This run uses the IHP SG13G2 PDK with a modified .lib file. The gates' delay, capacitance and power values were changed, so the results differ from those of the original IHP SG13G2. The other PDK files (.lef, .gds, wire RC) are unchanged.

$ cat config.mk
export PLATFORM = ihp-sg13g2
export DESIGN_NAME = fp_to_fixed_pipe
export DESIGN_NICKNAME = d
export VERILOG_FILES = /design/src/rtl/fixed_conv_pkg.sv /design/src/rtl/fp_classify.sv /design/src/rtl/fp_to_fixed_pipe.sv
export SDC_FILE = /design/constraint.sdc
export NUM_CORES = 1
export LEC_CHECK = 0
export ABC_CLOCK_PERIOD_IN_PS = 3400
export BUFFER_PORTS_ARGS = -buffer_cell sg13g2_buf_2
export CORE_AREA = 18 18 125 170
export CTS_BUF_LIST = sg13g2_buf_4
export CTS_CLUSTER_SIZE = 5
export DETAILED_ROUTE_END_ITERATION = 8
export DIE_AREA = 0 0 143 188
export LIB_FILES = /design/modified/sg13g2_stdcell_typ_1p20V_25C.lib
export PLACE_DENSITY = 0.82
export SKIP_LAST_GASP = 1
export SYNTH_ARGS = -nofsm -noshare
export SYNTH_HDL_FRONTEND = slang
export SYNTH_HIERARCHICAL = 1
export SYNTH_SLANG_ARGS = --single-unit
$ cat constraint.sdc
create_clock -name clk -period 3.4 [get_ports clk]
set_clock_uncertainty 0.2 [all_clocks]
set_input_delay 0.34 -clock clk [delete_from_list [all_inputs] [get_ports clk]]
set_output_delay 0.34 -clock clk [all_outputs]
set_load 0.005 [all_outputs]
$ cat src/rtl/fixed_conv_pkg.sv
// rtl/fixed_conv_pkg.sv - shared field widths, bias, flag indices and encodings for the float-to-fixed converter
package fixed_conv_pkg;
    localparam int EXP_W = 8;
    localparam int MAN_W = 23;
    localparam logic signed [9:0] EXP_BIAS = 10'sd127;
    localparam logic signed [9:0] EXP_MIN  = -10'sd126;

    localparam int FLAG_INV = 0;
    localparam int FLAG_OVF = 1;
    localparam int FLAG_UNF = 2;

    typedef enum logic {
        RND_TRUNC = 1'b0,
        RND_RNE   = 1'b1
    } rnd_mode_e;

    // K_OVF: finite operand whose leading bit already lands above the output range
    typedef enum logic [2:0] {
        K_ZERO,
        K_NORM,
        K_NAN,
        K_INF,
        K_OVF
    } kind_e;
endpackage

$ cat src/rtl/fp_classify.sv
// rtl/fp_classify.sv - combinational binary32 class decode and unbiased exponent
module fp_classify
    import fixed_conv_pkg::*;
(
    input  logic              i_fp_bits_unused_guard,
    input  logic [31:0]       i_fp,
    output logic              o_sign,
    output logic              o_is_zero,
    output logic              o_is_sub,
    output logic              o_is_inf,
    output logic              o_is_nan,
    output logic signed [9:0] o_exp_unb
);
    logic [EXP_W-1:0] w_exp;
    logic [MAN_W-1:0] w_man;
    logic             w_exp_zero;
    logic             w_exp_ones;
    logic             w_man_zero;

    assign w_exp      = i_fp[MAN_W +: EXP_W];
    assign w_man      = i_fp[MAN_W-1:0];
    assign w_exp_zero = (w_exp == '0);
    assign w_exp_ones = &w_exp;
    assign w_man_zero = (w_man == '0);

    assign o_sign    = i_fp[MAN_W+EXP_W] ^ (i_fp_bits_unused_guard & 1'b0);
    assign o_is_zero = w_exp_zero & w_man_zero;
    assign o_is_sub  = w_exp_zero & ~w_man_zero;
    assign o_is_inf  = w_exp_ones & w_man_zero;
    assign o_is_nan  = w_exp_ones & ~w_man_zero;

    // Subnormals share the smallest normal exponent; only the hidden bit differs
    assign o_exp_unb = w_exp_zero ? EXP_MIN : ($signed({2'b00, w_exp}) - EXP_BIAS);
endmodule

$ cat src/rtl/fp_to_fixed_pipe.sv
// rtl/fp_to_fixed_pipe.sv - binary32 to signed Q.F fixed point, two-stage valid/ready pipeline
module fp_to_fixed_pipe
    import fixed_conv_pkg::*;
#(
    parameter int Q = 2,
    parameter int F = 16
) (
    input  logic           clk,
    input  logic           rst,
    input  logic           in_valid,
    output logic           in_ready,
    input  logic [31:0]    fp_in,
    input  logic           rnd_mode,
    output logic           out_valid,
    input  logic           out_ready,
    output logic [Q+F-1:0] fx_out,
    output logic [2:0]     flags,
    output logic [2:0]     sticky_flags,
    input  logic           flags_clr
);
    localparam int W = Q + F;
    localparam logic [5:0]   D_MAX   = 6'(W + 1);
    localparam logic [W+1:0] V_ONE   = {{(W+1){1'b0}}, 1'b1};
    localparam logic [W:0]   POS_LIM = {2'b00, {(W-1){1'b1}}};
    localparam logic [W:0]   NEG_LIM = {2'b01, {(W-1){1'b0}}};
    localparam logic [W-1:0] SAT_POS = {1'b0, {(W-1){1'b1}}};
    localparam logic [W-1:0] SAT_NEG = {1'b1, {(W-1){1'b0}}};

    logic              w_sign, w_is_zero, w_is_sub, w_is_inf, w_is_nan;
    logic signed [9:0] w_exp_unb;
    logic [23:0]       w_mant;
    logic signed [31:0] w_pos;
    logic [W+23:0]     w_ext;
    logic [W+1:0]      w_vec;
    logic [5:0]        w_dsh;
    kind_e             w_kind;
    logic              w_s1_adv;

    logic              r_s1_valid;
    logic              r_s1_sign;
    rnd_mode_e         r_s1_mode;
    kind_e             r_s1_kind;
    logic [W+1:0]      r_s1_vec;
    logic [5:0]        r_s1_dsh;

    logic              r_out_valid;
    logic [W-1:0]      r_fx;
    logic [2:0]        r_flags;
    logic [2:0]        r_sticky;

    fp_classify u_classify (
        .i_fp_bits_unused_guard (1'b0),
        .i_fp                   (fp_in),
        .o_sign                 (w_sign),
        .o_is_zero              (w_is_zero),
        .o_is_sub               (w_is_sub),
        .o_is_inf               (w_is_inf),
        .o_is_nan               (w_is_nan),
        .o_exp_unb              (w_exp_unb)
    );

    // w_pos is the output bit index where mantissa bit 23 lands; the W+1 bit window
    // spans indices W-1 down to -1 (guard), with everything below folded into bit 0
    assign w_mant = {~(w_is_zero | w_is_sub), fp_in[22:0]};
    assign w_pos  = 32'(w_exp_unb) + F;
    assign w_ext  = {w_mant, {W{1'b0}}};
    assign w_vec  = {w_ext[W+23:23], |w_ext[22:0]};
    assign w_dsh  = (w_pos < -1) ? D_MAX : 6'(W - 1 - w_pos);

    always_comb begin
        w_kind = K_NORM;
        if (w_is_nan)       w_kind = K_NAN;
        else if (w_is_inf)  w_kind = K_INF;
        else if (w_is_zero) w_kind = K_ZERO;
        else if (w_pos >= W) w_kind = K_OVF;
    end

    assign w_s1_adv = !r_out_valid || out_ready;
    assign in_ready = !r_s1_valid || w_s1_adv;

    always_ff @(posedge clk) begin
        if (rst)           r_s1_valid <= 1'b0;
        else if (in_ready) r_s1_valid <= in_valid;
        if (in_valid && in_ready) begin
            r_s1_sign <= w_sign;
            r_s1_mode <= rnd_mode_e'(rnd_mode);
            r_s1_kind <= w_kind;
            r_s1_vec  <= w_vec;
            r_s1_dsh  <= w_dsh;
        end
    end

    logic [W+1:0] w_shifted, w_mask;
    logic [W-1:0] w_mag;
    logic         w_guard, w_sticky, w_inc, w_rnd_ovf;
    logic [W:0]   w_mag_r;
    logic [W-1:0] w_res;
    logic [2:0]   w_flags;

    assign w_shifted = r_s1_vec >> r_s1_dsh;
    assign w_mask    = (V_ONE << r_s1_dsh) - V_ONE;
    assign w_mag     = w_shifted[W+1:2];
    assign w_guard   = w_shifted[1];
    assign w_sticky  = w_shifted[0] | (|(r_s1_vec & w_mask));
    assign w_inc     = (r_s1_mode == RND_RNE) & w_guard & (w_sticky | w_mag[0]);
    assign w_mag_r   = {1'b0, w_mag} + {{W{1'b0}}, w_inc};
    // Negative side reaches one further: -2^(W-1) is representable
    assign w_rnd_ovf = r_s1_sign ? (w_mag_r > NEG_LIM) : (w_mag_r > POS_LIM);

    always_comb begin
        w_res   = '0;
        w_flags = '0;
        case (r_s1_kind)
            K_NAN: w_flags[FLAG_INV] = 1'b1;
            K_INF: begin
                w_res              = r_s1_sign ? SAT_NEG : SAT_POS;
                w_flags[FLAG_INV]  = 1'b1;
                w_flags[FLAG_OVF]  = 1'b1;
            end
            K_OVF: begin
                w_res             = r_s1_sign ? SAT_NEG : SAT_POS;
                w_flags[FLAG_OVF] = 1'b1;
            end
            K_NORM: begin
                if (w_rnd_ovf) begin
                    w_res             = r_s1_sign ? SAT_NEG : SAT_POS;
                    w_flags[FLAG_OVF] = 1'b1;
                end else begin
                    w_res = r_s1_sign ? (-w_mag_r[W-1:0]) : w_mag_r[W-1:0];
                    if (w_mag_r == '0) w_flags[FLAG_UNF] = 1'b1;
                end
            end
            default: ;
        endcase
    end

    always_ff @(posedge clk) begin
        if (rst) begin
            r_out_valid <= 1'b0;
            r_fx        <= '0;
            r_flags     <= '0;
        end else if (w_s1_adv) begin
            r_out_valid <= r_s1_valid;
            if (r_s1_valid) begin
                r_fx    <= w_res;
                r_flags <= w_flags;
            end
        end
    end

    always_ff @(posedge clk) begin
        if (rst)                           r_sticky <= '0;
        else if (r_out_valid && out_ready) r_sticky <= flags_clr ? r_flags : (r_sticky | r_flags);
        else if (flags_clr)                r_sticky <= '0;
    end

    assign out_valid    = r_out_valid;
    assign fx_out       = r_fx;
    assign flags        = r_flags;
    assign sticky_flags = r_sticky;
endmodule

$ cat ihp-sg13g2_excerpts/config.mk
# Excerpt of ihp-sg13g2/config.mk
# A value set with ?= is a default, which the design's own settings replace.
export DONT_USE_CELLS += \
sg13g2_lgcp_1 \
sg13g2_sighold \
sg13g2_slgcp_1 \
sg13g2_dfrbp_2
export CORE_MARGIN ?= 17.5
export PLACE_DENSITY ?= 0.65
export MIN_ROUTING_LAYER    ?= Metal2
export MAX_ROUTING_LAYER    ?= Metal5
$ cat ihp-sg13g2_excerpts/tech.lef
# Excerpt of ihp-sg13g2/lef/sg13g2_tech.lef
LAYER Metal1
  TYPE ROUTING ;
  DIRECTION HORIZONTAL ;
  PITCH 0.42 ;
  WIDTH 0.16 ;
END Metal1
LAYER Metal2
  TYPE ROUTING ;
  DIRECTION VERTICAL ;
  PITCH 0.48 ;
  WIDTH 0.20 ;
END Metal2
LAYER Metal3
  TYPE ROUTING ;
  DIRECTION HORIZONTAL ;
  PITCH 0.42 ;
  WIDTH 0.20 ;
END Metal3
LAYER Metal4
  TYPE ROUTING ;
  DIRECTION VERTICAL ;
  PITCH 0.48 ;
  WIDTH 0.20 ;
END Metal4
LAYER Metal5
  TYPE ROUTING ;
  DIRECTION HORIZONTAL ;
  PITCH 0.42 ;
  WIDTH 0.20 ;
END Metal5
# Excerpt of ihp-sg13g2/lef/sg13g2_stdcell.lef
SITE CoreSite
  CLASS CORE ;
  SIZE 0.48 BY 3.78 ;
END CoreSite
$ cat ihp-sg13g2_excerpts/setRC.tcl
# Excerpt of ihp-sg13g2/setRC.tcl
# kohm/um and pF/um, for estimates until the routed wires are extracted.
set_layer_rc -layer Metal2 -resistance 2.53519E-03 -capacitance 1.69121E-04
set_layer_rc -layer Metal3 -resistance 1.54329E-03 -capacitance 1.82832E-04
set_layer_rc -layer Metal4 -resistance 6.31424E-04 -capacitance 1.66454E-04
set_layer_rc -layer Metal5 -resistance 6.84051E-04 -capacitance 8.57431E-05
set_wire_rc -signal -resistance 2.07259E-03 -capacitance 1.73072E-04
set_wire_rc -clock -resistance 2.48603E-03 -capacitance 1.44812E-04
$ cat ihp-sg13g2_excerpts/modified/cells.lib
/* Modified .lib (not the original IHP SG13G2 values) */
/* An excerpt, not the whole library; the values are the modified ones that the flow read. Cells:
   for some kinds of gate, the type with the most instances after synthesis of run 1. Some cells of
   the worst setup path after layout of run 1 are included. Delay tables are given for some arcs of
   that path, cut to the rows and columns near its slews and loads. Where several tables fit an
   arc's edges, the slowest sets its delay; tables that set no delay on this path are left out.
   Further tables are examples, with their first few index points only. Everything else is left out.
   */
/* /design/modified/sg13g2_stdcell_typ_1p20V_25C.lib (modified) */
library (sg13g2_stdcell_typ_1p20V_25C) {
  delay_model : table_lookup;
  capacitive_load_unit (1,pf);
  leakage_power_unit : "1pW";
  time_unit : "1ns";
  voltage_unit : "1V";
  nom_voltage : 1.2;
  power_lut_template (POWER_7x7ds1) {
    variable_1 : input_transition_time;
    variable_2 : total_output_net_capacitance;
  }
  lu_table_template (TIMING_DELAY_7x7ds1) {
    variable_1 : input_net_transition;
    variable_2 : total_output_net_capacitance;
  }
  power_lut_template (passive_POWER_7x1ds1) {
    variable_1 : input_transition_time;
  }
  cell (sg13g2_a21o_1) {
    area : 12.7008;
    pin (X) {
      direction : "output";
      function : "((A1*A2)+B1)";
      timing () {
        related_pin : "B1";
        timing_sense : positive_unate;
        timing_type : combinational;
        when : "(A1 * !A2)";
        cell_rise (TIMING_DELAY_7x7ds1) {
          index_1 ("0.0966, 0.174, 0.3294");
          index_2 ("0.001, 0.0234");
          values ( \
            "0.0756453, 0.134673", \
            "0.094134, 0.155192", \
            "0.119932, 0.185127" \
          );
        }
      }
    }
    pin (A1) {
      direction : "input";
      capacitance : 0.00320674;
      rise_capacitance : 0.00319778;
      fall_capacitance : 0.00321572;
    }
    pin (A2) {
      direction : "input";
      capacitance : 0.00331266;
      rise_capacitance : 0.00336464;
      fall_capacitance : 0.00326067;
    }
    pin (B1) {
      direction : "input";
      capacitance : 0.00310532;
      rise_capacitance : 0.00318123;
      fall_capacitance : 0.00302943;
    }
  }
  cell (sg13g2_a21oi_1) {
    area : 9.072;
    cell_leakage_power : 87.0025;
    pin (Y) {
      direction : "output";
      function : "!((A1*A2)+B1)";
    }
    pin (A1) {
      direction : "input";
      capacitance : 0.00355643;
      rise_capacitance : 0.00352339;
      fall_capacitance : 0.00358947;
    }
    pin (A2) {
      direction : "input";
      capacitance : 0.0035984;
      rise_capacitance : 0.00365307;
      fall_capacitance : 0.00354373;
    }
    pin (B1) {
      direction : "input";
      capacitance : 0.00339638;
      rise_capacitance : 0.00347958;
      fall_capacitance : 0.00331319;
    }
  }
  cell (sg13g2_and2_1) {
    area : 9.072;
    cell_leakage_power : 169.26;
    pin (X) {
      direction : "output";
      function : "(A*B)";
    }
    pin (A) {
      direction : "input";
      capacitance : 0.00226288;
      rise_capacitance : 0.00226449;
      fall_capacitance : 0.00226126;
    }
    pin (B) {
      direction : "input";
      capacitance : 0.00225715;
      rise_capacitance : 0.00230465;
      fall_capacitance : 0.00220964;
    }
  }
  cell (sg13g2_and3_1) {
    area : 12.7008;
    pin (X) {
      direction : "output";
      function : "(A*B*C)";
      timing () {
        related_pin : "A";
        timing_sense : positive_unate;
        timing_type : combinational;
        cell_rise (TIMING_DELAY_7x7ds1) {
          index_1 ("0.174, 0.3294");
          index_2 ("0.001, 0.0234, 0.039");
          values ( \
            "0.137607, 0.211377, 0.253436", \
            "0.169531, 0.245502, 0.28764" \
          );
        }
      }
    }
    pin (A) {
      direction : "input";
      capacitance : 0.00225679;
      rise_capacitance : 0.00225045;
      fall_capacitance : 0.00226312;
    }
    pin (B) {
      direction : "input";
      capacitance : 0.00223782;
      rise_capacitance : 0.00227531;
      fall_capacitance : 0.00220034;
    }
    pin (C) {
      direction : "input";
      capacitance : 0.00224501;
      rise_capacitance : 0.00229318;
      fall_capacitance : 0.00219683;
    }
  }
  cell (sg13g2_buf_1) {
    area : 7.2576;
    cell_leakage_power : 130.174;
    pin (X) {
      direction : "output";
      function : "A";
      timing () {
        related_pin : "A";
        timing_sense : positive_unate;
        timing_type : combinational;
        cell_rise (TIMING_DELAY_7x7ds1) {
          index_1 ("0.0186, 0.0966, 0.174, 0.3294, 0.6408");
          index_2 ("0.0234, 0.039, 0.0648");
          values ( \
            "0.116468, 0.16048, 0.233127", \
            "0.15072, 0.194804, 0.267337", \
            "0.172487, 0.216486, 0.289142", \
            "0.204731, 0.248648, 0.320975", \
            "0.251498, 0.295038, 0.367273" \
          );
        }
      }
    }
    pin (A) {
      direction : "input";
      capacitance : 0.00205968;
      rise_capacitance : 0.00208638;
      fall_capacitance : 0.00203299;
    }
  }
  cell (sg13g2_dfrbpq_1) {
    area : 48.9888;
    cell_leakage_power : 663.671;
    pin (Q) {
      direction : "output";
      function : "IQ";
      timing () {
        related_pin : "CLK";
        timing_sense : non_unate;
        timing_type : rising_edge;
        cell_rise (TIMING_DELAY_7x7ds1) {
          index_1 ("0.0186, 0.0966");
          index_2 ("0.001, 0.0234, 0.039, 0.0648");
          values ( \
            "0.142244, 0.201616, 0.241034, 0.306435", \
            "0.176434, 0.236329, 0.275852, 0.340928" \
          );
        }
      }
    }
    pin (CLK) {
      direction : "input";
      capacitance : 0.00254811;
      rise_capacitance : 0.0027318;
      fall_capacitance : 0.00233379;
      internal_power () {
        rise_power (passive_POWER_7x1ds1) {
          index_1 ("0.0186, 0.0966, 0.174");
          values ( \
            "0.00706995, 0.00682272, 0.00683962" \
          );
        }
      }
    }
    pin (D) {
      direction : "input";
      capacitance : 0.00130605;
      rise_capacitance : 0.00129677;
      fall_capacitance : 0.00131534;
    }
    pin (RESET_B) {
      direction : "input";
      capacitance : 0.00467973;
      rise_capacitance : 0.00468886;
      fall_capacitance : 0.00467211;
    }
    ff (IQ,IQN) {
      clear : "RESET_B'";
      clocked_on : "CLK";
      next_state : "D";
    }
  }
  cell (sg13g2_inv_1) {
    area : 5.4432;
    cell_leakage_power : 88.8345;
    pin (Y) {
      direction : "output";
      function : "!(A)";
      timing () {
        related_pin : "A";
        timing_sense : negative_unate;
        timing_type : combinational;
        cell_rise (TIMING_DELAY_7x7ds1) {
          index_1 ("0.0186, 0.0966, 0.174");
          index_2 ("0.001, 0.0234");
          values ( \
            "0.0166574, 0.0687665", \
            "0.0322651, 0.103177", \
            "0.040062, 0.130434" \
          );
        }
      }
    }
    pin (A) {
      direction : "input";
      capacitance : 0.00298215;
      rise_capacitance : 0.00303597;
      fall_capacitance : 0.00292834;
    }
  }
  cell (sg13g2_mux2_1) {
    area : 18.144;
    cell_leakage_power : 312.851;
    pin (X) {
      direction : "output";
      function : "(!S*A0)+(S*A1)";
      internal_power () {
        related_pin : "S";
        rise_power (POWER_7x7ds1) {
          index_1 ("0.0186, 0.0966");
          index_2 ("0.001, 0.0234, 0.039");
          values ( \
            "0.00462915, 0.00482326, 0.00483728", \
            "0.00458257, 0.00476683, 0.00479662" \
          );
        }
      }
    }
    pin (A0) {
      direction : "input";
      capacitance : 0.0030308;
      rise_capacitance : 0.00307708;
      fall_capacitance : 0.00298451;
    }
    pin (A1) {
      direction : "input";
      capacitance : 0.00314422;
      rise_capacitance : 0.00319032;
      fall_capacitance : 0.00309813;
    }
    pin (S) {
      direction : "input";
      capacitance : 0.00550484;
      rise_capacitance : 0.00555528;
      fall_capacitance : 0.00545439;
    }
  }
  cell (sg13g2_mux4_1) {
    area : 38.1024;
    pin (X) {
      direction : "output";
      function : "(A0*(!S0*!S1))+(A1*(S0*!S1))+(A2*(!S0*S1))+(A3*(S0*S1))";
      timing () {
        related_pin : "A1";
        timing_sense : positive_unate;
        timing_type : combinational;
        cell_rise (TIMING_DELAY_7x7ds1) {
          index_1 ("0.0186, 0.0966");
          index_2 ("0.001, 0.0234");
          values ( \
            "0.12646, 0.201811", \
            "0.160141, 0.235756" \
          );
        }
      }
    }
    pin (A0) {
      direction : "input";
      capacitance : 0.00303282;
      rise_capacitance : 0.00308021;
      fall_capacitance : 0.00298542;
    }
    pin (A1) {
      direction : "input";
      capacitance : 0.00300812;
      rise_capacitance : 0.0030526;
      fall_capacitance : 0.00296364;
    }
    pin (A2) {
      direction : "input";
      capacitance : 0.00303134;
      rise_capacitance : 0.00307685;
      fall_capacitance : 0.00298584;
    }
    pin (A3) {
      direction : "input";
      capacitance : 0.00309866;
      rise_capacitance : 0.0031429;
      fall_capacitance : 0.00305442;
    }
    pin (S0) {
      direction : "input";
      capacitance : 0.00899117;
      rise_capacitance : 0.0107154;
      fall_capacitance : 0.00726692;
    }
    pin (S1) {
      direction : "input";
      capacitance : 0.00546967;
      rise_capacitance : 0.0055299;
      fall_capacitance : 0.00540945;
    }
  }
  cell (sg13g2_nand2_1) {
    area : 7.2576;
    cell_leakage_power : 73.9335;
    pin (Y) {
      direction : "output";
      function : "!(A*B)";
      internal_power () {
        related_pin : "B";
        rise_power (POWER_7x7ds1) {
          index_1 ("0.0186, 0.0966");
          index_2 ("0.001, 0.0234, 0.039");
          values ( \
            "0.000959075, 0.00103162, 0.00101948", \
            "0.00088407, 0.000964685, 0.00096724" \
          );
        }
      }
    }
    pin (A) {
      direction : "input";
      capacitance : 0.00274163;
      rise_capacitance : 0.00278126;
      fall_capacitance : 0.00270201;
    }
    pin (B) {
      direction : "input";
      capacitance : 0.00282921;
      rise_capacitance : 0.00294123;
      fall_capacitance : 0.00271719;
    }
  }
  cell (sg13g2_nand4_1) {
    area : 10.8864;
    pin (Y) {
      direction : "output";
      function : "!(A*B*C*D)";
      timing () {
        related_pin : "B";
        timing_sense : negative_unate;
        timing_type : combinational;
        cell_fall (TIMING_DELAY_7x7ds1) {
          index_1 ("0.0186, 0.0966");
          index_2 ("0.001, 0.0234");
          values ( \
            "0.0883168, 0.309006", \
            "0.12041, 0.348719" \
          );
        }
      }
    }
    pin (A) {
      direction : "input";
      capacitance : 0.00272748;
      rise_capacitance : 0.00275735;
      fall_capacitance : 0.0026976;
    }
    pin (B) {
      direction : "input";
      capacitance : 0.00285982;
      rise_capacitance : 0.00295163;
      fall_capacitance : 0.00276801;
    }
    pin (C) {
      direction : "input";
      capacitance : 0.00287762;
      rise_capacitance : 0.0029815;
      fall_capacitance : 0.00277373;
    }
    pin (D) {
      direction : "input";
      capacitance : 0.00284937;
      rise_capacitance : 0.00296521;
      fall_capacitance : 0.00273355;
    }
  }
  cell (sg13g2_nor2_1) {
    area : 7.2576;
    cell_leakage_power : 60.5342;
    pin (Y) {
      direction : "output";
      function : "!(A+B)";
      timing () {
        related_pin : "A";
        timing_sense : negative_unate;
        timing_type : combinational;
        cell_rise (TIMING_DELAY_7x7ds1) {
          index_1 ("0.0186, 0.0966");
          index_2 ("0.001, 0.0234");
          values ( \
            "0.049079, 0.202313", \
            "0.0767644, 0.238727" \
          );
        }
      }
    }
    pin (A) {
      direction : "input";
      capacitance : 0.00261498;
      rise_capacitance : 0.00259047;
      fall_capacitance : 0.00263949;
    }
    pin (B) {
      direction : "input";
      capacitance : 0.00251039;
      rise_capacitance : 0.00257378;
      fall_capacitance : 0.00244699;
    }
  }
  cell (sg13g2_o21ai_1) {
    area : 9.072;
    cell_leakage_power : 88.648;
    pin (Y) {
      direction : "output";
      function : "!((A1+A2)*B1)";
      timing () {
        related_pin : "A2";
        timing_sense : negative_unate;
        timing_type : combinational;
        cell_rise (TIMING_DELAY_7x7ds1) {
          index_1 ("0.0186, 0.0966");
          index_2 ("0.001, 0.0234");
          values ( \
            "0.0807076, 0.298582", \
            "0.121298, 0.347749" \
          );
        }
      }
    }
    pin (A1) {
      direction : "input";
      capacitance : 0.00279839;
      rise_capacitance : 0.00287527;
      fall_capacitance : 0.0027215;
    }
    pin (A2) {
      direction : "input";
      capacitance : 0.0027727;
      rise_capacitance : 0.00292786;
      fall_capacitance : 0.00261754;
    }
    pin (B1) {
      direction : "input";
      capacitance : 0.00266399;
      rise_capacitance : 0.00273868;
      fall_capacitance : 0.0025893;
    }
  }
  cell (sg13g2_or2_1) {
    area : 9.072;
    cell_leakage_power : 141.321;
    pin (X) {
      direction : "output";
      function : "(A+B)";
    }
    pin (A) {
      direction : "input";
      capacitance : 0.0025675;
      rise_capacitance : 0.00255767;
      fall_capacitance : 0.00257732;
    }
    pin (B) {
      direction : "input";
      capacitance : 0.002389;
      rise_capacitance : 0.00244292;
      fall_capacitance : 0.00233508;
    }
  }
  cell (sg13g2_or4_1) {
    area : 14.5152;
    pin (X) {
      direction : "output";
      function : "(A+B+C+D)";
      timing () {
        related_pin : "D";
        timing_sense : positive_unate;
        timing_type : combinational;
        cell_fall (TIMING_DELAY_7x7ds1) {
          index_1 ("0.174, 0.3294");
          index_2 ("0.001, 0.0234, 0.039");
          values ( \
            "0.282011, 0.411474, 0.473369", \
            "0.338575, 0.470365, 0.532685" \
          );
        }
      }
    }
    pin (A) {
      direction : "input";
      capacitance : 0.00269136;
      rise_capacitance : 0.00270506;
      fall_capacitance : 0.00267767;
    }
    pin (B) {
      direction : "input";
      capacitance : 0.00259704;
      rise_capacitance : 0.00263354;
      fall_capacitance : 0.00256054;
    }
    pin (C) {
      direction : "input";
      capacitance : 0.00256297;
      rise_capacitance : 0.00261598;
      fall_capacitance : 0.00250996;
    }
    pin (D) {
      direction : "input";
      capacitance : 0.00247758;
      rise_capacitance : 0.00258603;
      fall_capacitance : 0.00236913;
    }
  }
  cell (sg13g2_tiehi) {
    area : 7.2576;
    cell_leakage_power : 78.3892;
    pin (L_HI) {
      direction : "output";
      function : "1";
    }
  }
  cell (sg13g2_xnor2_1) {
    area : 14.5152;
    cell_leakage_power : 253.197;
    pin (Y) {
      direction : "output";
      function : "!(A^B)";
      timing () {
        related_pin : "A";
        timing_sense : non_unate;
        timing_type : combinational;
        cell_rise (TIMING_DELAY_7x7ds1) {
          index_1 ("0.0186, 0.0966");
          index_2 ("0.001, 0.0234, 0.039");
          values ( \
            "0.0679951, 0.233019, 0.345434", \
            "0.102422, 0.273229, 0.386099" \
          );
        }
      }
    }
    pin (A) {
      direction : "input";
      capacitance : 0.00539692;
      rise_capacitance : 0.00542878;
      fall_capacitance : 0.00536506;
    }
    pin (B) {
      direction : "input";
      capacitance : 0.00488478;
      rise_capacitance : 0.00490523;
      fall_capacitance : 0.00486433;
    }
  }
}
The following results are with the modified .lib, not the original.
Word level (Yosys, flattened, before mapping) --
Cells that the tools add are included.
Storage, ports and cells: flip-flop bits (word level) 57, bits of input ports 38, logic and storage cells 77
Cells by class: add/subtract/negate cells 6, magnitude comparators 4, equal/unequal tests 4, shift-type cells 2, mux-type cells 18, bitwise operators 13, reduce and logical (&&, ||, !) cells 18
Operators by type and width (count):
- $mux 18 | 3
- $pmux 18 s2 | 1
- $logic_not 23->1 | 1
- $and 20x20->20 | 1
- $reduce_or 20->1 | 1
- $shl 1x6->20 const A | 1
- $shr 20x6->20 | 1
- $sub 20x1->20 const B | 1
- $add 18x1->19 | 1
- $gt 19x17->1 const B | 1
- $gt 19x18->1 const B | 1
- $logic_not 19->1 | 1
- $neg 18->18 | 1
- $mux 3 | 4
- $add 10x6->11 const B | 1
- $ge 11x6->1 const B | 1
- $lt 11x1->1 const B | 1
- $mux 10 | 1
- $sub 8x7->9 const B | 1
- $logic_not 8->1 | 1
- $reduce_and 8->1 | 1
- $mux 1 | 7
- $and 1x1->1 | 6
- $eq 3x2->1 const B | 2
- 16 further kinds | 24

Logic depth before layout (Yosys ltp) --
Gate-level depths: netlist of run 1.
word-level depth 12, mapped depth 18, depth with buffers taken out 10

By module --
Netlist of run 1, hierarchy kept.
By module, submodules not included:
- fp_to_fixed_pipe | instances 1, cells each 578, area each 9146.0 sq um, seq. area each 2792.4 sq um
- fp_classify | instances 1, cells each 38, area each 453.6 sq um, seq. area each 0.0 sq um

Worst setup path before layout of run 1 --
OpenSTA, ideal clock, no wires.
path kind reg-to-reg, from reg r_s1_dsh[0], to reg r_fx[7] (netlist: fx_out[7]), library setup time 0.118 ns, arrival time 2.180 ns, required time 3.082 ns, slack 0.902 ns, cell stages (with the launch flop) 17, buffers on the path 6, cell sequence dfrbpq_1 -> buf_16 -> buf_16 -> mux2_2 -> mux4_1 -> a221oi_1 -> buf_4 -> a21o_2 -> or3_2 -> buf_1 -> nor3_2 -> o21ai_1 -> or3_1 -> a21o_1 -> buf_8 -> buf_16 -> nor3_2
On the way: word-level cells in the longest chain between the ends 12, elaborated cells between the ends (all ways) 17
RTL lines:
- start, declared | RTL line fp_to_fixed_pipe.sv:44 | logic [5:0] r_s1_dsh;
- start signal, assigned | RTL line fp_to_fixed_pipe.sv:89 | r_s1_dsh <= w_dsh;
- $shl 1x6->20 | RTL line fp_to_fixed_pipe.sv:101 | assign w_mask = (V_ONE << r_s1_dsh) - V_ONE;
- $sub 20x1->20 | RTL line fp_to_fixed_pipe.sv:101
- $and 20x20->20 | RTL line fp_to_fixed_pipe.sv:104 | assign w_sticky = w_shifted[0] | (|(r_s1_vec & w_mask));
- $reduce_or 20->1 | RTL line fp_to_fixed_pipe.sv:104
- $or 1x1->1 | RTL line fp_to_fixed_pipe.sv:104
- $or 1x1->1 | RTL line fp_to_fixed_pipe.sv:105 | assign w_inc = (r_s1_mode == RND_RNE) & w_guard & (w_sticky | w_mag[0]);
- $and 1x1->1 | RTL line fp_to_fixed_pipe.sv:105
- $add 18x1->19 (*) | RTL line fp_to_fixed_pipe.sv:106 | assign w_mag_r = {1'b0, w_mag} + {{W{1'b0}}, w_inc};
- $neg 18->18, or another cell as far along | RTL line fp_to_fixed_pipe.sv:129 | w_res = r_s1_sign ? (-w_mag_r[W-1:0]) : w_mag_r[W-1:0];
- $mux 18 / $mux 1 (equally long branches) | RTL line fp_to_fixed_pipe.sv:129, fp_to_fixed_pipe.sv:108
- $mux 18 (*) | RTL line fp_to_fixed_pipe.sv:125 | if (w_rnd_ovf) begin
- $pmux 18 s2 (*) | RTL line fp_to_fixed_pipe.sv:113 | case (r_s1_kind)
- end signal, assigned | RTL line fp_to_fixed_pipe.sv:145 | r_fx <= w_res;
- end, declared | RTL line fp_to_fixed_pipe.sv:47 | logic [W-1:0] r_fx;
Mark *: on every way between the ends. The rest lies on a longest branch, timed or not. A chain may end at the register's enable or synchronous reset.

Worst setup path after layout of run 1 --
from reg r_s1_dsh[0], to reg r_fx[2] (netlist: fx_out[2])
The elaborated chain is that of the path after synthesis.

Use of the excerpt's cells after synthesis of run 1 --
Instances and area:
- dfrbpq_1 | count 57, total area 2792.4 sq um
- nand2_1 | count 54, total area 391.9 sq um
- a21oi_1 | count 41, total area 372.0 sq um
- nor2_1 | count 39, total area 283.0 sq um
- o21ai_1 | count 35, total area 317.5 sq um
- inv_1 | count 29, total area 157.9 sq um
- mux2_1 | count 27, total area 489.9 sq um
- buf_1 | count 21, total area 152.4 sq um
- a21o_1 | count 19, total area 241.3 sq um
- and2_1 | count 17, total area 154.2 sq um
- mux4_1 | count 16, total area 609.6 sq um
- nand4_1 | count 15, total area 163.3 sq um
- xnor2_1 | count 13, total area 188.7 sq um
- and3_1 | count 7, total area 88.9 sq um
- or2_1 | count 6, total area 54.4 sq um
- or4_1 | count 4, total area 58.1 sq um
- tiehi | count 1, total area 7.3 sq um
- types not in the excerpt (28) | count 215, total area 3076.8 sq um
- total | count 616, total area 9599.6 sq um

Slew, load and delay along the final worst setup path of run 1 --
Loads are pin plus wire capacitance. Wire resistance can move a delay away from a plain table lookup.
Launch: path kind reg-to-reg, clock arrival at the launching flip-flop 0.2898 ns
Arcs:
- dfrbpq_1 | pins CLK to Q, edge in and out rise to rise, wire delay to the input 0.0000 ns, slew at the input 0.0437 ns, output load 0.0340 pF, cell delay 0.2392 ns, output arrival 0.5290 ns
- buf_1 | pins A to X, edge in and out rise to rise, wire delay to the input 0.0005 ns, slew at the input 0.1301 ns, output load 0.0498 pF, cell delay 0.2342 ns, output arrival 0.7636 ns
- mux2_2 | pins S to X, edge in and out rise to rise, wire delay to the input 0.0006 ns, slew at the input 0.2094 ns, output load 0.0174 pF, cell delay 0.1809 ns, output arrival 0.9451 ns
- mux4_1 | pins A1 to X, edge in and out rise to rise, wire delay to the input 0.0002 ns, slew at the input 0.0529 ns, output load 0.0096 pF, cell delay 0.1703 ns, output arrival 1.1156 ns
- nand2_1 | pins B to Y, edge in and out rise to fall, wire delay to the input 0.0001 ns, slew at the input 0.0558 ns, output load 0.0128 pF, cell delay 0.1228 ns, output arrival 1.2385 ns
- a221oi_1 | pins A2 to Y, edge in and out fall to rise, wire delay to the input 0.0001 ns, slew at the input 0.1644 ns, output load 0.0243 pF, cell delay 0.3288 ns, output arrival 1.5673 ns
- and3_1 | pins A to X, edge in and out rise to rise, wire delay to the input 0.0005 ns, slew at the input 0.3106 ns, output load 0.0186 pF, cell delay 0.2250 ns, output arrival 1.7928 ns
- nand4_1 | pins B to Y, edge in and out rise to fall, wire delay to the input 0.0003 ns, slew at the input 0.0910 ns, output load 0.0145 pF, cell delay 0.2550 ns, output arrival 2.0480 ns
- or4_1 | pins D to X, edge in and out fall to fall, wire delay to the input 0.0002 ns, slew at the input 0.2368 ns, output load 0.0072 pF, cell delay 0.3411 ns, output arrival 2.3893 ns
- o21ai_1 | pins A2 to Y, edge in and out fall to rise, wire delay to the input 0.0001 ns, slew at the input 0.0838 ns, output load 0.0038 pF, cell delay 0.1432 ns, output arrival 2.5325 ns
- a21o_1 | pins B1 to X, edge in and out rise to rise, wire delay to the input 0.0000 ns, slew at the input 0.1173 ns, output load 0.0079 pF, cell delay 0.0989 ns, output arrival 2.6314 ns
- buf_1 | pins A to X, edge in and out rise to rise, wire delay to the input 0.0001 ns, slew at the input 0.0408 ns, output load 0.0448 pF, cell delay 0.1861 ns, output arrival 2.8176 ns
- buf_1 | pins A to X, edge in and out rise to rise, wire delay to the input 0.0007 ns, slew at the input 0.1890 ns, output load 0.0358 pF, cell delay 0.2103 ns, output arrival 3.0287 ns
- a221oi_1 | pins C1 to Y, edge in and out rise to fall, wire delay to the input 0.0006 ns, slew at the input 0.1535 ns, output load 0.0034 pF, cell delay 0.0607 ns, output arrival 3.0899 ns
End of the path: arrival time 3.0900 ns, required time 3.3580 ns, slack 0.2680 ns

The following results are with the modified .lib, not the original.
==> results by group, run 1 <==
Floorplanning
  • Die Ht: roughly 190 µm
  • Well-Tap Cells: 0
  • Core footprint: 15700 µm²
  • Starting Density: 0.611
  • Die Wd: 143 µm
  • Rows: 39
  • Io pins: 64
  • Die footprint: about 27000 µm²

Worst setup path
  • Stages on the worst setup path: 13
  • Largest stage delay, worst path: roughly 0.34 ns
  • R2R cell count: 13
  • Reg-to-Reg End: fx_out[2]$_SDFFE_PP0P_
  • CP bufs+invs: 3
  • Critical path startpoint: r_s1_dsh[0]$_SDFFCE_PP1P_
  • Worst Setup EP: fx_out[2]$_SDFFE_PP0P_
  • Critical-path cell list: buf_1, mux2_2, mux4_1, nand2_1, a221oi_1, and3_1, nand4_1, or4_1, o21ai_1, a21o_1, buf_1, buf_1, a221oi_1
  • Arrival time worst endpoint: approximately 3.1 ns
  • CP Launch Type: register
  • Crit. End Element: register
  • Slowest CP cell: or4_1
  • Worst Path Required: 3.36 ns
  • FF-to-FF setup slack: 0.27 ns
  • Most frequent CP cell: buf_1
  • Top delay family on crit path: simple AND/OR/NAND/NOR gates
  • Crit path kind: reg2reg
  • Worst reg2reg path startpoint: r_s1_dsh[0]$_SDFFCE_PP1P_
  • Crit-path max FO: 8

Global route
  • Vias in the first global route: ~4800
  • Largest net degree at the start of global routing: 17
  • Global-route wire length before repair: 30700 µm
  • Global route overflow: 0
  • Initial antenna violation count: 0
  • Total GRT Usage: 0.0996

Detailed routing
  • Remaining DRCs: 0
  • Initial DRC count: approximately 430
  • Via/cell ratio: slightly below 7
  • Routed WL: slightly below 20000 µm
  • DR vias: between 4000 and 5000
  • ANT nets after route: 0
  • Metal2 WL: between 10000 and 15000 µm
  • 1st-pass router iterations: 4
  • Drt wl/cell: ~26 µm
  • WL Metal3: 6800 µm
  • DR WL Metal4: 2110 µm

Timing
  • Setup ws final: about 0.27 ns
  • F_max: around 320 MHz
  • Max-slew violations: 0
  • RSZ-0062 raised after global routing: false
  • Hold Violations, Final: 0
  • Pins over their fanout limit: 1
  • Least-Margin Pin Slew: 0.472 ns
  • Final min period: about 3.1 ns
  • Setup TNS: 0 ns
  • Finish-stage setup viols: 0
  • Fin crit share: 0.921
  • Slew HR: 0.812

Finish
  • Finished Layout Cells: 740
  • Antenna cell count: 0
  • Nets@finish: approximately 770
  • Share of layout cells above drive strength 1: 0.173
  • Area Overhead vs Synth: 6.20%
  • Fin util: 0.649

Synth
  • Syn avg cell area: between 15 and 20 µm²
  • Syn Std Cell Area: around 9600 µm²
  • Gate count after technology mapping: 615
  • Yosys warns: 4

Power
  • Total chip power: about 1400 µW
  • Logic pwr share: 0.349
  • Int Pwr: around 900 µW
  • Switching pwr: approximately 550 µW
  • VDD IR max: just over 2 mV
  • Clk network pwr share: 0.191
  • Leakage Power: a little over 0.5 µW
  • Switching part of the total power: 0.380
  • Reg power frac: 0.460
  • PD cells: roughly 140 nW/µm²

Outcome
  • Failing checks: fanout limit
  • Status: complete, but fails checks

Hold path
  • Hold Path Class: in2reg

Placement
  • Placed Cells: just over 700
  • GP Congestion: roughly 0.54
  • Dpl hpwl: approximately 16000 µm
  • Port-buffer cells: between 60 and 70
  • Pre-CTS setup slack: just over 0.3 ns

Clocking
  • CTS tree: done
  • Clock slew at reported path FFs: roughly 0.040 ns
  • Root Buffer Master: buf_4
  • Clock Latency Late Sink: ~0.29 ns
  • Total CTS buffers: 17
  • CTS sink cnt: 57
  • H-tree depth: 4
  • CTS max path bufs: 2
  • Resized Gates After CTS: 0

Job
  • MaxCap Viol Count: 0
[routing by layer]
layer   vias to the layer above  GRT usage  share of wire
Metal3                      271      0.124           0.35
Metal2                     2252      0.271           0.54
Metal4                        2     0.0190           0.11
Metal5                        -          0        0.00093
Metal1                     2472          -              -
[worst reg2reg max path: cells and delay by family (launching register included)]
kind / cells / stage delay (ns)
and+or+nand+nor: 4 / 0.95
AOI/OAI and AO/OA: 4 / 0.63
buffers and inverters: 3 / 0.63
muxes: 2 / 0.35
DFF: 1 / 0.24
[flip-flops by register name, indices dropped and copies added, names as in the netlist]
signal / flops
sticky_flags: 3
r_s1_dsh: 6
fx_out: 18
r_s1_kind: 3
r_s1_vec: 20
out_valid: 1
r_s1_mode: 1
r_s1_valid: 1
flags: 3
r_s1_sign: 1
[stage by stage]
stage | hold WS, ns | area [µm²]
global placement | 0.0594 | 9850
finish | 0.0387 | 10200
global route | 0.00587 | 10200
detailed placement | 0.0598 | 9850
CTS | 0.00653 | 10100
floorplan | 0.0511 | 10000
[power by group through the flow]
stage	sequential, µW	clock (µW)	combinational (µW)
after global routing	673	312	560
after global placement	669	0	479
after floorplan	644	0	425
after CTS	666	284	496
after detailed placement	672	0	494
final	666	276	505
[final cells by class]
class	instances	area, µm²
fill	821	5520
multi-input combinational	464	5590
sequential	57	2790
clock buffer	17	247
clock inverter	7	38.1
tie	57	414
timing repair buffer	107	922
inverter	31	187
[how the worst min path moves through the flow]
| stage | start | to | slack (ns) | cells after the start |
|---|---|---|---|---|
| after global placement | fx_out[9]$_SDFFE_PP0P_ | fx_out[9]$_SDFFE_PP0P_ | 0.06 | 2 |
| final | fp_in[31] | r_s1_sign$_DFFE_PP_ | 0.04 | 2 |
| after floorplan | fx_out[0]$_SDFFE_PP0P_ | fx_out[0]$_SDFFE_PP0P_ | 0.05 | 2 |
| after CTS | in_valid | r_s1_valid$_SDFFE_PP0P_ | 0.007 | 3 |
| after global routing | rnd_mode | r_s1_mode$_DFFE_PP_ | 0.006 | 2 |
| after detailed placement | fx_out[15]$_SDFFE_PP0P_ | fx_out[15]$_SDFFE_PP0P_ | 0.06 | 2 |
[timing repair]
| item | CTS | global route |
|---|---|---|
| endpoints found under the hold margin | 3 | 2 |
| hold buffers | 1 | 2 |
| setup buffers | 0 | 1 |
| setup endpoints to repair | 0 | 8 |
[cell usage in the layout (no fill, tap or decap), drive strengths merged, types with 25 or more instances in the layout]
cell      n
nand2    56
nor2     41
inv      38
mux2     43
a21oi    42
nor4     25
dfrbpq   57
o21ai    35
buf     121
nor3     37
tiehi    57
Power figures use the tool's default switching activity.
==> run 2, diff against run 1 <==
--- a/config.mk
+++ b/config.mk
@@ -14,6 +14,7 @@
 export DIE_AREA = 0 0 143 188
 export LIB_FILES = /design/modified/sg13g2_stdcell_typ_1p20V_25C.lib
 export PLACE_DENSITY = 0.82
+export SETUP_SLACK_MARGIN = 0.3
 export SKIP_LAST_GASP = 1
 export SYNTH_ARGS = -nofsm -noshare
 export SYNTH_HDL_FRONTEND = slang
The following results are with the modified .lib, not the original.
==> results by group, run 2 (synthesis gave the netlist of run 1 again) <==
Placement
  • GP Congestion: 0.540 (unchanged)
  • Placed Cells: 712 (unchanged)
  • Port-buffer cells: 63 (unchanged)
  • Dpl hpwl: 16000 µm (unchanged)

Clocking
  • CTS max path bufs: 2 (unchanged)
  • Clock Latency Late Sink: 0.29 ns (about the same)
  • CTS sink cnt: 57 (unchanged)
  • CTS tree: done
  • Clock slew at reported path FFs: 0.04 ns (about the same)
  • Root Buffer Master: buf_4
  • H-tree depth: 4 (unchanged)
  • Total CTS buffers: 17 (unchanged)

Floorplanning
  • Die footprint: 26900 µm² (unchanged)
  • Core footprint: 15700 µm² (unchanged)
  • Starting Density: 0.611 (unchanged)
  • Die Wd: 143 µm (unchanged)
  • Io pins: 64 (unchanged)
  • Die Ht: 188 µm (unchanged)
  • Rows: 39 (unchanged)
  • Well-Tap Cells: 0 (unchanged)

Worst setup path
  • Worst reg2reg path startpoint: r_s1_dsh[0]$_SDFFCE_PP1P_
  • CP Launch Type: register
  • Arrival time worst endpoint: 2.89 ns (-0.20 ns)
  • Crit. End Element: register
  • Critical-path cell list: buf_2, buf_2, mux2_1, mux4_1, a221oi_1, buf_2, and4_1, nand3b_1, a21oi_1, a21oi_1, or3_1, a21o_1, buf_1, buf_2, a221oi_1
  • Worst Path Required: 3.36 ns (about the same)
  • Crit-path max FO: 8 (unchanged)
  • Most frequent CP cell: buf_2
  • Largest stage delay, worst path: 0.28 ns (-0.06 ns)
  • CP bufs+invs: 5 (+2)
  • Slowest CP cell: or3_1
  • R2R cell count: 15 (+2)
  • Crit path kind: reg2reg
  • Reg-to-Reg End: fx_out[2]$_SDFFE_PP0P_
  • Top delay family on crit path: buffers and inverters
  • Critical path startpoint: r_s1_dsh[0]$_SDFFCE_PP1P_
  • FF-to-FF setup slack: 0.46 ns (+0.19 ns)

Power
  • Reg power frac: 0.458 (-0.002)
  • Leakage Power: 0.493 µW (-2.2%)
  • Switching part of the total power: 0.379 (-0.000654)
  • Logic pwr share: 0.354 (+0.005)
  • Int Pwr: 902 µW (+0.53%)
  • Total chip power: 1450 µW (+0.42%)
  • Clk network pwr share: 0.188 (-0.003)
  • VDD IR max: 2.03 mV (about the same)
  • Switching pwr: 551 µW (+0.25%)
  • PD cells: 141 nW/µm² (-0.85%)

Finish
  • Commonest non-fill, non-tap cell in the layout: buf_2
  • Commonest non-fill, non-tap cells in the layout: buf_2, dfrbpq_1, tiehi
  • Fill cells: 821 (unchanged)
  • Fin util: 0.657 (+0.00832)
  • Max reg flops: 20 (unchanged)
  • Area Overhead vs Synth: 7.57%
  • Share of layout cells above drive strength 1: 0.186 (+0.0127)
  • Antenna cell count: 0 (unchanged)
  • Sequential Area: 2790 µm² (unchanged)
  • Nets@finish: 787 (+1.8%)
  • Top reg by flops: r_s1_vec
  • Finished Layout Cells: 754 (+1.9%)
  • Area of the multi-input gates: 5600 µm² (+0.23%)

Detailed routing
  • Routed WL: 19600 µm (+1.5%)
  • DR vias: 5123 (+2.5%)
  • 1st-pass router iterations: 5 (+1)
  • Via/cell ratio: 6.79 (+0.62%)
  • Remaining DRCs: 0 (unchanged)
  • ANT nets after route: 0 (unchanged)
  • Drt wl/cell: 26.0 µm (-0.38%)
  • Initial DRC count: 459 (+7.0%)

Hold path
  • WHS Path Cells: 2 (unchanged)
  • HP Start: fp_in[31]
  • Endpoint, Worst Hold: r_s1_sign$_DFFE_PP_
  • Hold Path Class: in2reg

Timing
  • Hold Violations, Final: 0 (unchanged)
  • Pins over their fanout limit: 1 (unchanged)
  • Finish-stage setup viols: 0 (unchanged)
  • Final min period: 2.94 ns (-0.194 ns)
  • Setup TNS: 0 ns (unchanged)
  • Least-Margin Pin Slew: 0.474 ns (+0.00230 ns)
  • Max-slew violations: 0 (unchanged)
  • F_max: 340 MHz (+6.6%)
  • Slew HR: 0.811 (-0.000919)
  • Fin crit share: 0.864 (-0.0570)
  • RSZ-0062 raised after global routing: false

Global route
  • Vias in the first global route: 4810 (+0.17%)
  • Largest net degree at the start of global routing: 17 (unchanged)
  • Total GRT Usage: 0.0997 (+0.000149)
  • Initial antenna violation count: 0 (unchanged)
  • Global route overflow: 0 (unchanged)
  • Global-route wire length before repair: 30700 µm (+0.14%)

Job
  • MaxCap Viol Count: 0 (unchanged)

Outcome
  • Failing checks: fanout limit
  • Status: complete, but fails checks
[run 2: cell types whose count changed in the layout (fill, tap and decap cells not counted), sizes merged]
cell  delta
buf     +14
[run 2: final cells by class]
type / instances / share of cell area
flip-flops and latches: 57 / 0.271
repair buffers: 121 / 0.101
inverters: 31 / 0.0181
clock inverters: 7 / 0.00369
tie cells: 57 / 0.0401
clock buffers: 17 / 0.0239
multi-input cells: 464 / 0.543
[run 2: worst max-delay path by stage]
stage          cells after the start                     end
2_1_floorplan                     16  fx_out[7]$_SDFFE_PP0P_
3_3_place_gp                      13  fx_out[4]$_SDFFE_PP0P_
3_5_place_dp                      13  fx_out[2]$_SDFFE_PP0P_
4_1_cts                           13  fx_out[2]$_SDFFE_PP0P_
5_1_grt                           15  fx_out[1]$_SDFFE_PP0P_
6_report                          15  fx_out[2]$_SDFFE_PP0P_
[run 2: what timing repair did]
| item | 4_1_cts | 5_1_grt |
|---|---|---|
| pin swaps | 1 | 9 |
| endpoints found under the setup margin | 4 | 15 |
| hold buffers | 1 | 2 |
| setup buffers | 2 | 13 |
| hold endpoints to repair | 3 | 2 |
| gates resized for setup | 0 | 8 |
[run 2: metrics by stage]
step / setup slack [ns] / instance area [µm²] / hold slack, ns
6_report: 0.462 / 10300 / 0.0412
4_1_cts: 0.313 / 10200 / 0.00653
3_5_place_dp: 0.305 / 9850 / 0.0598
5_1_grt: 0.295 / 10300 / 0.00587
3_3_place_gp: 0.423 / 9850 / 0.0594
2_1_floorplan: 0.902 / 10000 / 0.0511
[run 2: power groups by stage]
stage	clock network, µW	registers, µW	logic [µW]
global route	312	673	569
floorplan	0	644	425
detailed placement	0	672	494
CTS	284	666	496
finish	273	666	514
global placement	0	669	479
[run 2: worst register-to-register path, stage delays in order, from the launching register on]
cell      delay (ns)
dfrbpq_1        0.24
buf_2           0.18
buf_2           0.18
mux2_1          0.18
mux4_1          0.19
a221oi_1        0.13
buf_2           0.13
and4_1          0.15
nand3b_1        0.11
a21oi_1         0.16
a21oi_1         0.15
or3_1           0.28
a21o_1          0.12
buf_1           0.17
buf_2           0.16
a221oi_1        0.08
[run 2: routing by layer]
layer   global-route usage  up-vias  wire length [µm]
Metal1                   -     2499                 -
Metal2               0.272     2308             10400
Metal3               0.124      307              6820
Metal4              0.0184        9              2300
Metal5                   0        -                62
==> run 3, diff against run 2 <==
--- a/config.mk
+++ b/config.mk
@@ -7,13 +7,15 @@
 export LEC_CHECK = 0
 export ABC_CLOCK_PERIOD_IN_PS = 3400
 export BUFFER_PORTS_ARGS = -buffer_cell sg13g2_buf_2
-export CORE_AREA = 18 18 125 170
+export CELL_PAD_IN_SITES_DETAIL_PLACEMENT = 0
+export CELL_PAD_IN_SITES_GLOBAL_PLACEMENT = 2
+export CORE_AREA = 18 18 149 204
 export CTS_BUF_LIST = sg13g2_buf_4
 export CTS_CLUSTER_SIZE = 5
 export DETAILED_ROUTE_END_ITERATION = 8
-export DIE_AREA = 0 0 143 188
+export DIE_AREA = 0 0 167 222
 export LIB_FILES = /design/modified/sg13g2_stdcell_typ_1p20V_25C.lib
-export PLACE_DENSITY = 0.82
+export PLACE_DENSITY_LB_ADDON = 0.1
 export SETUP_SLACK_MARGIN = 0.3
 export SKIP_LAST_GASP = 1
 export SYNTH_ARGS = -nofsm -noshare
The following results are with the modified .lib, not the original.
==> results by group, run 3 (synthesis gave the netlist of run 1 again) <==
Clocking
  • Clock Latency Late Sink: 0.30 ns (about the same)
  • CTS tree: done
  • H-tree depth: 4 (unchanged)
  • CTS sink cnt: 57 (unchanged)
  • Clock slew at reported path FFs: 0.04 ns (about the same)
  • CTS max path bufs: 2 (unchanged)
  • Root Buffer Master: buf_4
  • Total CTS buffers: 17 (unchanged)

Floorplanning
  • Die Wd: 167 µm (+17%)
  • Die footprint: 37100 µm² (+38%)
  • Rows: 48 (+23%)
  • Io pins: 64 (unchanged)
  • Starting Density: 0.405 (-0.206)
  • Die Ht: 222 µm (+18%)
  • Well-Tap Cells: 0 (unchanged)
  • Core footprint: 23700 µm² (+51%)

Power
  • VDD IR max: 2.18 mV (+7.2%)
  • PD cells: 144 nW/µm² (+1.9%)
  • Clk network pwr share: 0.196 (+0.008)
  • Logic pwr share: 0.357 (+0.003)
  • Int Pwr: 905 µW (+0.29%)
  • Reg power frac: 0.447 (-0.011)
  • Switching pwr: 585 µW (+6.2%)
  • Switching part of the total power: 0.392 (+0.0135)
  • Leakage Power: 1.14 µW (+130%)

Detailed routing
  • Drt wl/cell: 29.0 µm (+12%)
  • DR WL Metal4: 1020 µm (-56%)
  • WL Metal3: 8630 µm (+26%)
  • Initial DRC count: 345 (-25%)
  • Via/cell ratio: 6.59 (-3.0%)
  • Metal2 WL: 12400 µm (+19%)
  • ANT nets after route: 0 (unchanged)
  • Remaining DRCs: 0 (unchanged)
  • 1st-pass router iterations: 4 (-1)
  • Routed WL: 22000 µm (+12%)
  • DR vias: 5004 (-2.3%)

Worst setup path
  • Slowest CP cell: dfrbpq_1
  • Largest stage delay, worst path: 0.25 ns (-0.03 ns)
  • Critical-path cell list: buf_2, nor2b_1, a22oi_1, a21o_1, a221oi_1, and3_1, nand4_1, mux2_2, or3_1, a21o_1, buf_2, nor3_2
  • Crit path kind: reg2reg
  • FF-to-FF setup slack: 0.48 ns (+0.02 ns)
  • Worst Path Required: 3.37 ns (about the same)
  • CP Launch Type: register
  • Crit. End Element: register
  • Crit-path max FO: 8 (unchanged)
  • Arrival time worst endpoint: 2.89 ns (about the same)

Placement
  • GP Congestion: 0.500 (-7.4%)
  • Placed Cells: 716 (+0.56%)
  • Port-buffer cells: 63 (unchanged)
  • Dpl hpwl: 17900 µm (+12%)

Global route
  • Initial antenna violation count: 0 (unchanged)
  • Vias in the first global route: 5084 (+5.7%)
  • Global-route wire length before repair: 33700 µm (+9.9%)
  • Total GRT Usage: 0.0815 (-0.0183)
  • Largest net degree at the start of global routing: 17 (unchanged)
  • Global route overflow: 0 (unchanged)

Finish
  • Share of layout cells above drive strength 1: 0.187 (+0.00141)
  • Max reg flops: 20 (unchanged)
  • Area Overhead vs Synth: 8.27%
  • Nets@finish: 792 (+0.64%)
  • Commonest non-fill, non-tap cell in the layout: buf_2
  • Commonest non-fill, non-tap cells in the layout: buf_2, tiehi, dfrbpq_1
  • Top reg by flops: r_s1_vec
  • Antenna cell count: 0 (unchanged)
  • Finished Layout Cells: 759 (+0.66%)
  • Fill cells: 1511 (+84%)

Timing
  • Final min period: 2.92 ns (-0.0157 ns)
  • Max-slew violations: 0 (unchanged)
  • Fin crit share: 0.860 (-0.00463)
  • RSZ-0062 raised after global routing: false
  • F_max: 342 MHz (+0.54%)
  • Pins over their fanout limit: 1 (unchanged)
  • Finish-stage setup viols: 0 (unchanged)
  • Slew HR: 0.778 (-0.0332)
  • Setup TNS: 0 ns (unchanged)
  • Least-Margin Pin Slew: 0.557 ns (+0.0833 ns)
  • Hold Violations, Final: 0 (unchanged)

Job
  • MaxCap Viol Count: 0 (unchanged)

Outcome
  • Status: complete, but fails checks
  • Failing checks: fanout limit

Hold path
  • Hold Path Class: in2reg
==> run 3: cell types whose count changed in the layout (fill, tap and decap cells not counted), sizes merged <==
cell / delta
buf: +2
dlygate4sd3: +3
==> run 3: worst paths after layout <==
check,start,to,depth (start not counted)
setup / recovery,r_s1_dsh[1]$_SDFFCE_PP1P_,fx_out[7]$_SDFFE_PP0P_,12
hold / removal,fp_in[8],r_s1_vec[4]$_DFFE_PP_,2
setup reg to reg,r_s1_dsh[1]$_SDFFCE_PP1P_,fx_out[7]$_SDFFE_PP0P_,12
hold reg to reg,fx_out[2]$_SDFFE_PP0P_,fx_out[2]$_SDFFE_PP0P_,2
==> run 3: repair_timing <==
item	in CTS	in global routing
cloned	0	0
resized for setup	0	8
pin swaps	1	6
endpoints found under the setup margin	4	15
hold buffers	2	4
setup buffers	1	12
endpoints found under the hold margin	3	4
==> run 3: critical path, delay by kind of cell, from the launching register on <==
family / cells / cell delay [ns]
flip-flops: 1 / 0.25
multiplexers: 1 / 0.22
buffers and inverters: 2 / 0.38
AO/OA/AOI/OAI: 4 / 0.66
AND/OR/NAND/NOR: 5 / 1.09
==> run 3: stage by stage <==
step / hold WS, ns / utilization / setup slack, ns / total power [µW] / area (µm²)
2_1_floorplan: 0.0511 / - / 0.902 / 1070 / 10000
4_1_cts: 0.0116 / 0.431 / 0.326 / 1500 / 10200
6_report: 0.0442 / 0.438 / 0.477 / 1490 / 10400
3_5_place_dp: 0.0634 / 0.417 / 0.288 / 1190 / 9880
3_3_place_gp: 0.0607 / 0.417 / 0.322 / 1180 / 9880
5_1_grt: 0.00193 / 0.438 / 0.280 / 1600 / 10400
==> run 3: cell type report <==
| class | count | area (µm²) | area share |
|---|---|---|---|
| sequential | 57 | 2790 | 0.269 |
| timing repair buffer | 126 | 1110 | 0.107 |
| tie | 57 | 414 | 0.0398 |
| multi-input combinational | 464 | 5590 | 0.538 |
| clock buffer | 17 | 247 | 0.0238 |
| clock inverter | 7 | 38.1 | 0.00367 |
| inverter | 31 | 187 | 0.0180 |
==> run 3: metal layers <==
| metal | up-vias | share of wire | global-route usage |
|---|---|---|---|
| Metal1 | 2502 | - | - |
| Metal2 | 2353 | 0.56 | 0.232 |
| Metal3 | 149 | 0.39 | 0.107 |
| Metal4 | 0 | 0.046 | 0.00463 |
| Metal5 | - | 0 | 0 |
==> run 3: power by group through the flow <==
| stage | sequential, µW | clock (µW) | combinational (µW) |
|---|---|---|---|
| floorplan | 644 | 0 | 425 |
| finish | 666 | 292 | 533 |
| global placement | 671 | 0 | 512 |
| detailed placement | 673 | 0 | 513 |
| CTS | 667 | 311 | 517 |
| global route | 674 | 340 | 589 |
